### src/rtl/hazard_pkg.sv
// Shared types and encodings for the pipeline hazard tracker.
// An entry is one in-flight writer: destination register plus cycles until its result exists.
package hazard_pkg;

  localparam logic [2:0] TUSE_NONE = 3'd5;

  localparam logic [1:0] FWD_RF = 2'd0;
  localparam logic [1:0] FWD_E  = 2'd1;
  localparam logic [1:0] FWD_M  = 2'd2;
  localparam logic [1:0] FWD_W  = 2'd3;

  typedef struct packed {
    logic [4:0] dst;
    logic [2:0] tnew;
  } entry_t;

  localparam entry_t BUBBLE = '{dst: 5'd0, tnew: 3'd0};

  // Saturating decrement; a finished result stays finished.
  function automatic logic [2:0] dec(input logic [2:0] x);
    return (x == 3'd0) ? 3'd0 : x - 3'd1;
  endfunction

endpackage

### src/rtl/hazard_operand_check.sv
// Stall term and forwarding select for one D-stage source operand
// against the E/M/W shadow entries.
module hazard_operand_check
  import hazard_pkg::*;
(
  input  logic [4:0] i_idx,
  input  logic [2:0] i_tuse,
  input  entry_t     i_ent_e,
  input  entry_t     i_ent_m,
  input  entry_t     i_ent_w,
  output logic       o_stall_term,
  output logic [1:0] o_fwd_sel
);

  logic w_nz;
  logic w_hit_e;
  logic w_hit_m;
  logic w_hit_w;

  assign w_nz    = (i_idx != 5'd0);
  assign w_hit_e = w_nz && (i_ent_e.dst == i_idx);
  assign w_hit_m = w_nz && (i_ent_m.dst == i_idx);
  assign w_hit_w = w_nz && (i_ent_w.dst == i_idx);

  // W results are always ready, so only E and M can hold the consumer back.
  assign o_stall_term = (w_hit_e && (i_tuse < i_ent_e.tnew)) ||
                        (w_hit_m && (i_tuse < i_ent_m.tnew));

  // Youngest match wins even when it is not ready yet; older copies are stale.
  always_comb begin
    o_fwd_sel = FWD_RF;
    if (w_hit_e) begin
      if (i_ent_e.tnew == 3'd0) o_fwd_sel = FWD_E;
    end else if (w_hit_m) begin
      if (i_ent_m.tnew == 3'd0) o_fwd_sel = FWD_M;
    end else if (w_hit_w) begin
      if (i_ent_w.tnew == 3'd0) o_fwd_sel = FWD_W;
    end
  end

endmodule

### src/rtl/hazard_tracker.sv
// Five-stage pipeline hazard tracker: shadow E/M/W writer entries, D-stage stall
// generation (data and mul/div busy) and per-operand forwarding selects.
module hazard_tracker
  import hazard_pkg::*;
(
  input  logic       clk,
  input  logic       reset,
  input  logic       flush,
  input  logic [4:0] d_rs,
  input  logic [4:0] d_rt,
  input  logic [2:0] d_tuse_rs,
  input  logic [2:0] d_tuse_rt,
  input  logic [2:0] d_tnew,
  input  logic [4:0] d_dst,
  input  logic       d_is_md,
  input  logic       md_busy,
  output logic       stall,
  output logic [1:0] fwd_rs_sel,
  output logic [1:0] fwd_rt_sel
);

  entry_t r_ent_e;
  entry_t r_ent_m;
  entry_t r_ent_w;

  logic w_stall_rs;
  logic w_stall_rt;
  logic w_stall_md;

  hazard_operand_check u_chk_rs (
    .i_idx        (d_rs),
    .i_tuse       (d_tuse_rs),
    .i_ent_e      (r_ent_e),
    .i_ent_m      (r_ent_m),
    .i_ent_w      (r_ent_w),
    .o_stall_term (w_stall_rs),
    .o_fwd_sel    (fwd_rs_sel)
  );

  hazard_operand_check u_chk_rt (
    .i_idx        (d_rt),
    .i_tuse       (d_tuse_rt),
    .i_ent_e      (r_ent_e),
    .i_ent_m      (r_ent_m),
    .i_ent_w      (r_ent_w),
    .o_stall_term (w_stall_rt),
    .o_fwd_sel    (fwd_rt_sel)
  );

  assign w_stall_md = d_is_md & md_busy;
  // A flushed D instruction is discarded anyway, so holding it would only waste a cycle.
  assign stall      = (w_stall_rs | w_stall_rt | w_stall_md) & ~flush;

  always_ff @(posedge clk) begin
    if (reset || flush) begin
      r_ent_e <= BUBBLE;
      r_ent_m <= BUBBLE;
      r_ent_w <= BUBBLE;
    end else begin
      if (stall) begin
        r_ent_e <= BUBBLE;
      end else begin
        r_ent_e <= '{dst: d_dst, tnew: dec(d_tnew)};
      end
      r_ent_m <= '{dst: r_ent_e.dst, tnew: dec(r_ent_e.tnew)};
      r_ent_w <= '{dst: r_ent_m.dst, tnew: dec(r_ent_m.tnew)};
    end
  end

endmodule

### config.mk
export PLATFORM = asap7
export DESIGN_NAME = hazard_tracker
export DESIGN_NICKNAME = d
export VERILOG_FILES = /design/src/rtl/hazard_pkg.sv /design/src/rtl/hazard_operand_check.sv /design/src/rtl/hazard_tracker.sv
export SDC_FILE = /design/constraint.sdc
export NUM_CORES = 1
export LEC_CHECK = 0
export ABC_AREA = 1
export BUFFER_PORTS_ARGS = -buffer_cell BUFx2_ASAP7_75t_R
export CORE_MARGIN = 1
export CORE_UTILIZATION = 35
export CORNER = BC
export DETAILED_ROUTE_END_ITERATION = 10
export GPL_TIMING_DRIVEN = 0
export SKIP_LAST_GASP = 1
export SYNTH_ARGS = -nofsm -noshare
export SYNTH_HDL_FRONTEND = slang
export SYNTH_SLANG_ARGS = --single-unit
### constraint.sdc
# times in ps, capacitances in fF
create_clock -name clk -period 180 [get_ports clk]
set_clock_uncertainty 15 [all_clocks]
set_input_delay 36 -clock clk [delete_from_list [all_inputs] [get_ports clk]]
set_output_delay 36 -clock clk [all_outputs]
set_load 1 [all_outputs]
# After elaboration in Yosys (flattened, before gate mapping)

Index checks and enable logic that the tools add are counted.

Register bits after elaboration: 24
Output and inout bits: 5

Add/sub/neg operators: 3
$lt $le $gt $ge: 4
Equal/unequal tests: 6
Multiplexer cells: 9
Bitwise operators: 5
Reductions and logical operators: 23

Operators with widths:

| operator              | number |
|---|---|
| $eq A5 B5 Y1          | 6 |
| $mux W2               | 8 |
| $logic_not A3 Y1      | 4 |
| $lt A3 B3 Y1          | 4 |
| $logic_and A1 B1 Y1   | 10 |
| $reduce_bool A5 Y1    | 2 |
| $sub A3 B1 Y3 const B | 3 |
| $reduce_or A2 Y1      | 3 |
| $logic_or A1 B1 Y1    | 3 |
| $reduce_or A3 Y1      | 1 |
| $and A1 B1 Y1         | 2 |
| $or A1 B1 Y1          | 2 |
| $mux W1               | 1 |
| $not A1 Y1            | 1 |

# Logic depth before layout (Yosys ltp)

Gate-level depths: netlist of the first run.

Depth after elaboration: 8
Gate-level depth with buffers: 9
Gate-level depth less buffers: 8

# Cells and area by module

From an unflattened synthesis of the first run, not the netlist that was laid out.

Cell total of the unflattened synthesis: 209
Area, all modules: 27.294 um^2

Modules (own cells, without submodules):

| module               | instances | cells an instance | area an instance (um^2) | seq. area each (um^2) |
|---|---|---|---|---|
| hazard_operand_check | 2         | 59                | 7.436                   | 0.000 |
| hazard_tracker       | 1         | 91                | 12.422                  | 6.998 |

# Least setup slack after synthesis of the first run

Ideal clock, no wire load.

Kind: register to output
Start: reg r_ent_e[7] (netlist bit)
End: out fwd_rt_sel[0]
Arrival time: 146.7 ps
Data required time: 129.0 ps
Path slack: -17.7 ps
Stages on the path, launching flop included: 8
Buffers on the path: 0
Cells stage by stage: DFFHQNx1 > XOR2x2 > NAND2x1 > NOR2x1 > NAND2x1 > INVx1 > OR3x1 > OAI21x1

Longest elaborated chain between the ends: 3

Ends and longest elaborated chain:

| what                   | line                       | RTL |
|---|---|---|
| start, declared        | hazard_tracker.sv:22       | `entry_t r_ent_e;` |
| start signal, assigned | hazard_tracker.sv:63       | `r_ent_e <= '{dst: d_dst, tnew: dec(d_tnew)};` |
| $eq A5 B5 Y1           | hazard_operand_check.sv:21 | `assign w_hit_e = w_nz && (i_ent_e.dst == i_idx);` |
| $logic_and A1 B1 Y1    | hazard_operand_check.sv:21 |  |
| $mux W2                | hazard_operand_check.sv:32 | `if (w_hit_e) begin` |
| end, declared          | hazard_tracker.sv:19       | `output logic [1:0] fwd_rt_sel` |

No other way between the ends.

# Final worst setup path of the first run

Start: reg r_ent_e[3] (netlist bit)
End: out fwd_rt_sel[0]

Same word-level chain as after synthesis.

==> flow_summary.toml, run 1 <==
[layout]
synthToLayoutAreaGrowth_pct = 26.7
fin_area_um2 = 30.1
layout-drive-gt1-share_pct = 47.4
finish.utilization_pct = 45.2
fill_cells = 340
stdcell_count = 290
nets = 261
diodes = 0

[timing]
fin_crit_sh_pct = 140
tns_ps = -561
finalSetupViolCount = 13
rsz0062_at_grt = "true"
slew_headroom_pct = 74.5
worst_pin_slew_ps = 81.7
hold_slack_ps = 1.13
period_needed_ps = 251
drv_slew = 0
setup_slack_ps = -71.1
hold_violations = 0
fmax_mhz = 3980

[pwr]
irDropWorstVdd_uv = 3090
power.total_mw = 0.410
leakage_nw = 19.6
clkPwrFrac_pct = 19.7
power.density_nw_per_um2 = 13600
p_comb_share_pct = 29.5
intPower_mw = 0.291
switching_power_mw = 0.120
switching_share_pct = 29.2
p_seq_share_pct = 50.8

[clock_tree]
cts_root_buf = "BUFx2"
htreeDepth = 1
numCtsBuffers = 3
cts_tree = "done"
clkSinkCount = 24
clk_pin_slew_worst_paths_ps = 28
worstSkewPairLatency_ps = 35
cts_buffer_depth = 2

[synth]
ys_ff_latch = 24
yosys_warnings = 1
ys_top_cells_by_count = "NOR2x1, DFFHQNx1, XNOR2x2, NAND2x1, INVx1"
syn_area_um2 = 23.7
avgSynthCellArea_um2 = 0.138
async_flop_share_pct = 0
synth_seq_area_share_pct = 29.5
postSynthCellCount = 172
synth_area_leaders = "DFFHQNx1, NOR2x1, XNOR2x2"
synth_area_leader_cell = "DFFHQNx1"
ys_types = 28
synth_most_common_cell = "NOR2x1"
synth_flop_cell = "DFFHQNx1"
synth_top_area_share_pct = 29.5
syn-num-nets = 201

[global_route]
grt_max_degree = 13
grt_pass1_vias = 1594
gr-total-overflow = 0
grt_use_total_pct = 5.29
grt_pass1_wl_um = 685

[critical_path]
crit_start = "r_ent_e[3]$_SDFF_PP0_"
timing.rr.start = "r_ent_e[3]$_SDFF_PP0_"
worst-path-max-fanout = 3
worst_setup_path_start_kind = "flip-flop"
required_ps = 129
worst_ep_arrival_time_ps = 200
critPathCaptureType = "output pin"
crit_type = "flip-flop to output pin"

[floorplan]
io_pins = 34
die_area_um2 = 105
die_x_um = 10.2
row_count = 30
die_height_um = 10.2
start_util_pct = 35.7
core_area_um2 = 66.5

[run_status]
status = "complete, but fails checks"
violations = "negative setup slack"

[place]
place_hpwl_um = 350
port_buffers = 31
placed_cell_area_um2 = 27.7
placed_cells = 263
gp_congestion = 0.536
dpl_worst_slack_ps = -45.5

[routing]
wl_m3_um = 190
drt-initial-drc-count = 29
drt_wl_total_um = 417
vias = 1649
postRouteAntennaNets = 0
via_per_inst = 5.69
wl_m2_um = 174
dr.pass1.iters = 2
drt_drc_violations_left = 0
dr_wl_m4_um = 32
post_drt_wl_per_cell_um = 1.44

[flow_run]
drv_cap = 0

[hold_path]
min_path_type = "input port to flip-flop"
hp-start = "reset"
[final cells by class]
class | count | area (um2) | share of cell area (%)
plain buffers | 9 | 0.802 | 2.67
clock buffers | 3 | 0.219 | 0.727
inverters | 9 | 0.408 | 1.36
multi-input cells | 130 | 15.5 | 51.7
flip-flops and latches | 24 | 7.01 | 23.3
well taps | 60 | 1.75 | 5.82
repair buffers | 55 | 4.34 | 14.4
[cell families after synthesis]
kind of cell	Yosys count	share of synthesized area (%)
buffers and inverters	18	5.04
AND/OR/NAND/NOR	74	32.4
AO/OA/AOI/OAI	32	16.7
XOR/XNOR	24	16.4
flip-flops	24	29.5
[flip-flops by register name (all words and copies together) (netlist names)]
name / cells
r_ent_e: 8
r_ent_m: 8
r_ent_w: 8
[worst max-delay path, cell delays in order, from the launching register on]
cell	delay (ps)
DFFHQNx1	48
XOR2x2	23
NAND2x1	11
NOR2x1	9
NAND2x1	15
INVx2	9
OR3x1	25
OAI21x1	10
BUFx3	13
[layer usage]
metal | share of wire, % | GRT usage [%] | vias to the layer above
M3 | 46 | 10.0 | 73
M5 | 4.8 | 2.13 | 0
M7 | 0 | 0 | -
M6 | 0 | 0 | 0
M2 | 42 | 12.4 | 862
M1 | - | - | 695
M4 | 7.7 | 1.28 | 19
[path summary, 6_finish.rpt]
check | to | slack [ps] | cells after the start
worst max-delay path | fwd_rt_sel[0] | -71 | 8
worst min-delay path | r_ent_w[2]$_SDFF_PP0_ | 1 | 3
worst max register to register | r_ent_e[6]$_SDFF_PP0_ | -29 | 8
worst min register to register | r_ent_w[6]$_SDFF_PP0_ | 30 | 1
[power groups by stage]
stage	combinational, mW	sequential, mW	clock (mW)
floorplan	0.0800	0.217	0
global placement	0.110	0.217	0
detailed placement	0.110	0.217	0
CTS	0.120	0.208	0.0826
global route	0.126	0.209	0.0883
finish	0.121	0.208	0.0810
[placed cells by master, fill, tap and decap left out]
cell type and n:
BUFx6f 2, INVx1 8, XNOR2x2 14, NAND3x2 1, AOI22x1 6, AOI21x1 5
DFFHQNx2 1, AND4x2 5, AND2x2 2, DFFHQNx1 23, BUFx3 23, OR4x1 6
XOR2x2 7, BUFx2 42, OAI21x1 6, NAND2x2 3, INVx2 1, NAND3x1 1
XOR2x1 1, XNOR2x1 2, AND3x1 5, OA211x2 3, AO21x1 5, NAND2x1 11
OAI22x1 6, NOR2x2 4, AO221x1 1, OR2x2 1, NOR3x1 4, OR3x1 2
NOR2x1 29
[repair_timing]
item                                   CTS  global route
setup endpoints to repair               13            13
endpoints found under the hold margin    6             0
hold buffers                             6             0
pin swaps                               15            13
resized for setup                        6             1
setup buffers                           15             4
No activity file was read; power rests on OpenSTA's default activity.
==> inputs of run 2 (changes only) <==
--- a/config.mk
+++ b/config.mk
@@ -7,7 +7,7 @@
 export LEC_CHECK = 0
 export ABC_AREA = 1
 export BUFFER_PORTS_ARGS = -buffer_cell BUFx2_ASAP7_75t_R
-export CORE_MARGIN = 1
+export CORE_MARGIN = 1.5
 export CORE_UTILIZATION = 35
 export CORNER = BC
 export DETAILED_ROUTE_END_ITERATION = 10
==> constraint.sdc (replaced) <==
# times in ps, capacitances in fF
create_clock -name clk -period 240 [get_ports clk]
set_clock_uncertainty 15 [all_clocks]
set_input_delay 48 -clock clk [delete_from_list [all_inputs] [get_ports clk]]
set_output_delay 48 -clock clk [all_outputs]
set_load 1 [all_outputs]
==> flow_summary.toml, run 2 (synthesis gave the netlist of run 1 again) <==
[timing]
rsz0062_at_grt = "true"
finalSetupViolCount = 5
fmax_mhz = 3830
setup_slack_ps = -21.2
hold_violations = 0
drv_slew = 0
fin_crit_sh_pct = 109
hold_slack_ps = 4.92
slew_headroom_pct = 74.4
worst_pin_slew_ps = 81.8
period_needed_ps = 261

[critical_path]
max_stage_delay_ps = 46
worst-path-max-fanout = 3
worst_ep_arrival_time_ps = 198
cp_slowest_cell = "DFFHQNx1"
path_buf_inv = 2
required_ps = 177
path_depth = 8
path_delay_family = "simple AND/OR/NAND/NOR gates"
worst_setup_path_start_kind = "flip-flop"
critPathCaptureType = "output pin"
cp_common_cell = "NAND2x1"
path_cells = "XOR2x2 -> NAND2x1 -> NOR2x1 -> NAND2x1 -> INVx2 -> OR3x1 -> OAI21x1 -> BUFx3"
crit_type = "flip-flop to output pin"
reg2regPathDepth = 8

[clock_tree]
clkSinkCount = 24
cts_buffer_depth = 2
numCtsBuffers = 3
cts_tree = "done"
clk_pin_slew_worst_paths_ps = 29
hold_buffers = 0
worstSkewPairLatency_ps = 35
cts_root_buf = "BUFx2"
htreeDepth = 1

[run_status]
violations = "negative setup slack"
status = "complete, but fails checks"

[floorplan]
die_x_um = 11.2
row_count = 30
start_util_pct = 35.7
die_height_um = 11.2
io_pins = 34
die_area_um2 = 126
core_area_um2 = 66.5

[routing]
highest_layer = "M5"
wl_m3_um = 183
drt_drc_violations_left = 0
via_per_inst = 5.63
drt-initial-drc-count = 59
postRouteAntennaNets = 0
dr.pass1.iters = 2
post_drt_wl_per_cell_um = 1.51
wl_m2_um = 191
drt_wl_total_um = 428
dr_wl_m4_um = 28
vias = 1593

[layout]
largest_registers = "r_ent_e (8), r_ent_m (8), r_ent_w (8)"
diodes = 0
nets = 253
fill_cells = 372
layout-drive-gt1-share_pct = 45.3
finish.utilization_pct = 44.5
layout_commonest_cell = "BUFx2"
mostFrequentLayoutCells = "BUFx2, NOR2x1, DFFHQNx1, BUFx3, XNOR2x2"
fin_area_um2 = 29.6
synthToLayoutAreaGrowth_pct = 24.8

[pwr]
irDropWorstVdd_uv = 2700
leakage_nw = 19.2
power.total_mw = 0.316
power.density_nw_per_um2 = 10700

[global_route]
grt_max_degree = 14
gr-total-overflow = 0
grt_pass1_wl_um = 682
grt_use_total_pct = 4.22
grt_pass1_vias = 1537

[place]
gp_congestion = 0.520
placed_cell_area_um2 = 27.7
port_buffers = 31
place_hpwl_um = 363

[hold_path]
min_path_type = "input port to flip-flop"
hold_depth = 2

[flow_run]
drv_cap = 0
-- run 2: changes by cell type in the layout (fill, tap and decap cells not counted) --
cell / previous run / this run
BUFx4f: 0 / 1
DFFHQNx1: 23 / 24
DFFHQNx2: 1 / 0
BUFx2: 42 / 37
BUFx3: 23 / 19
BUFx6f: 2 / 3
-- run 2: report_power, final --
part	leakage (nW)	total [mW]	internal, mW	switching [mW]
Clock	0.217	0.0718	0.0271	0.0447
Combinational	15.1	0.0883	0.0448	0.0434
Sequential	3.94	0.156	0.154	0.00212
-- run 2: worst reg2reg max path: stages, from the launching register on --
cell and delay, ps:
DFFHQNx1 49, BUFx3 18, XNOR2x2 21, NOR2x1 8
NAND2x1 14, NOR2x2 13, AOI22x1 17, BUFx3 22
AND4x2 27
-- run 2: routing by layer --
layer	track usage [%]	vias up
M6	0	0
M7	0	-
M2	10.0	836
M3	7.59	63
M4	1.28	16
M1	-	678
M5	1.83	0
-- run 2: what timing repair did --
item                                   in CTS  in global routing
setup buffers                              13                  3
pin swaps                                   4                  6
setup endpoints to repair                   5                  5
resized for setup                           3                  2
endpoints found under the hold margin       0                  0
-- run 2: worst paths after layout --
check | start | to | slack [ps]
min reg2reg | r_ent_m[6]$_SDFF_PP0_ | r_ent_w[6]$_SDFF_PP0_ | 31
min | d_dst[0] | r_ent_e[3]$_SDFF_PP0_ | 5
max | r_ent_e[3]$_SDFF_PP0_ | fwd_rt_sel[0] | -21
max reg2reg | r_ent_e[6]$_SDFF_PP0_ | r_ent_e[3]$_SDFF_PP0_ | 33
-- run 2: layout make-up --
class	count	area, um2	share of cell area (%)
timing repair buffer	47	3.78	12.8
clock buffer	4	0.335	1.13
inverter	9	0.408	1.38
tap	60	1.75	5.91
multi-input combinational	130	15.5	52.5
buffer	9	0.802	2.71
sequential	24	7.00	23.6
-- run 2: through the flow --
stage	TNS [ps]	instances	worst slack, ps
floorplan	0	172	20.5
global placement	-53.8	263	-13.1
detailed placement	-52.6	263	-12.9
CTS	-114	280	-23.8
global route	-148	283	-30.7
finish	-101	283	-21.2
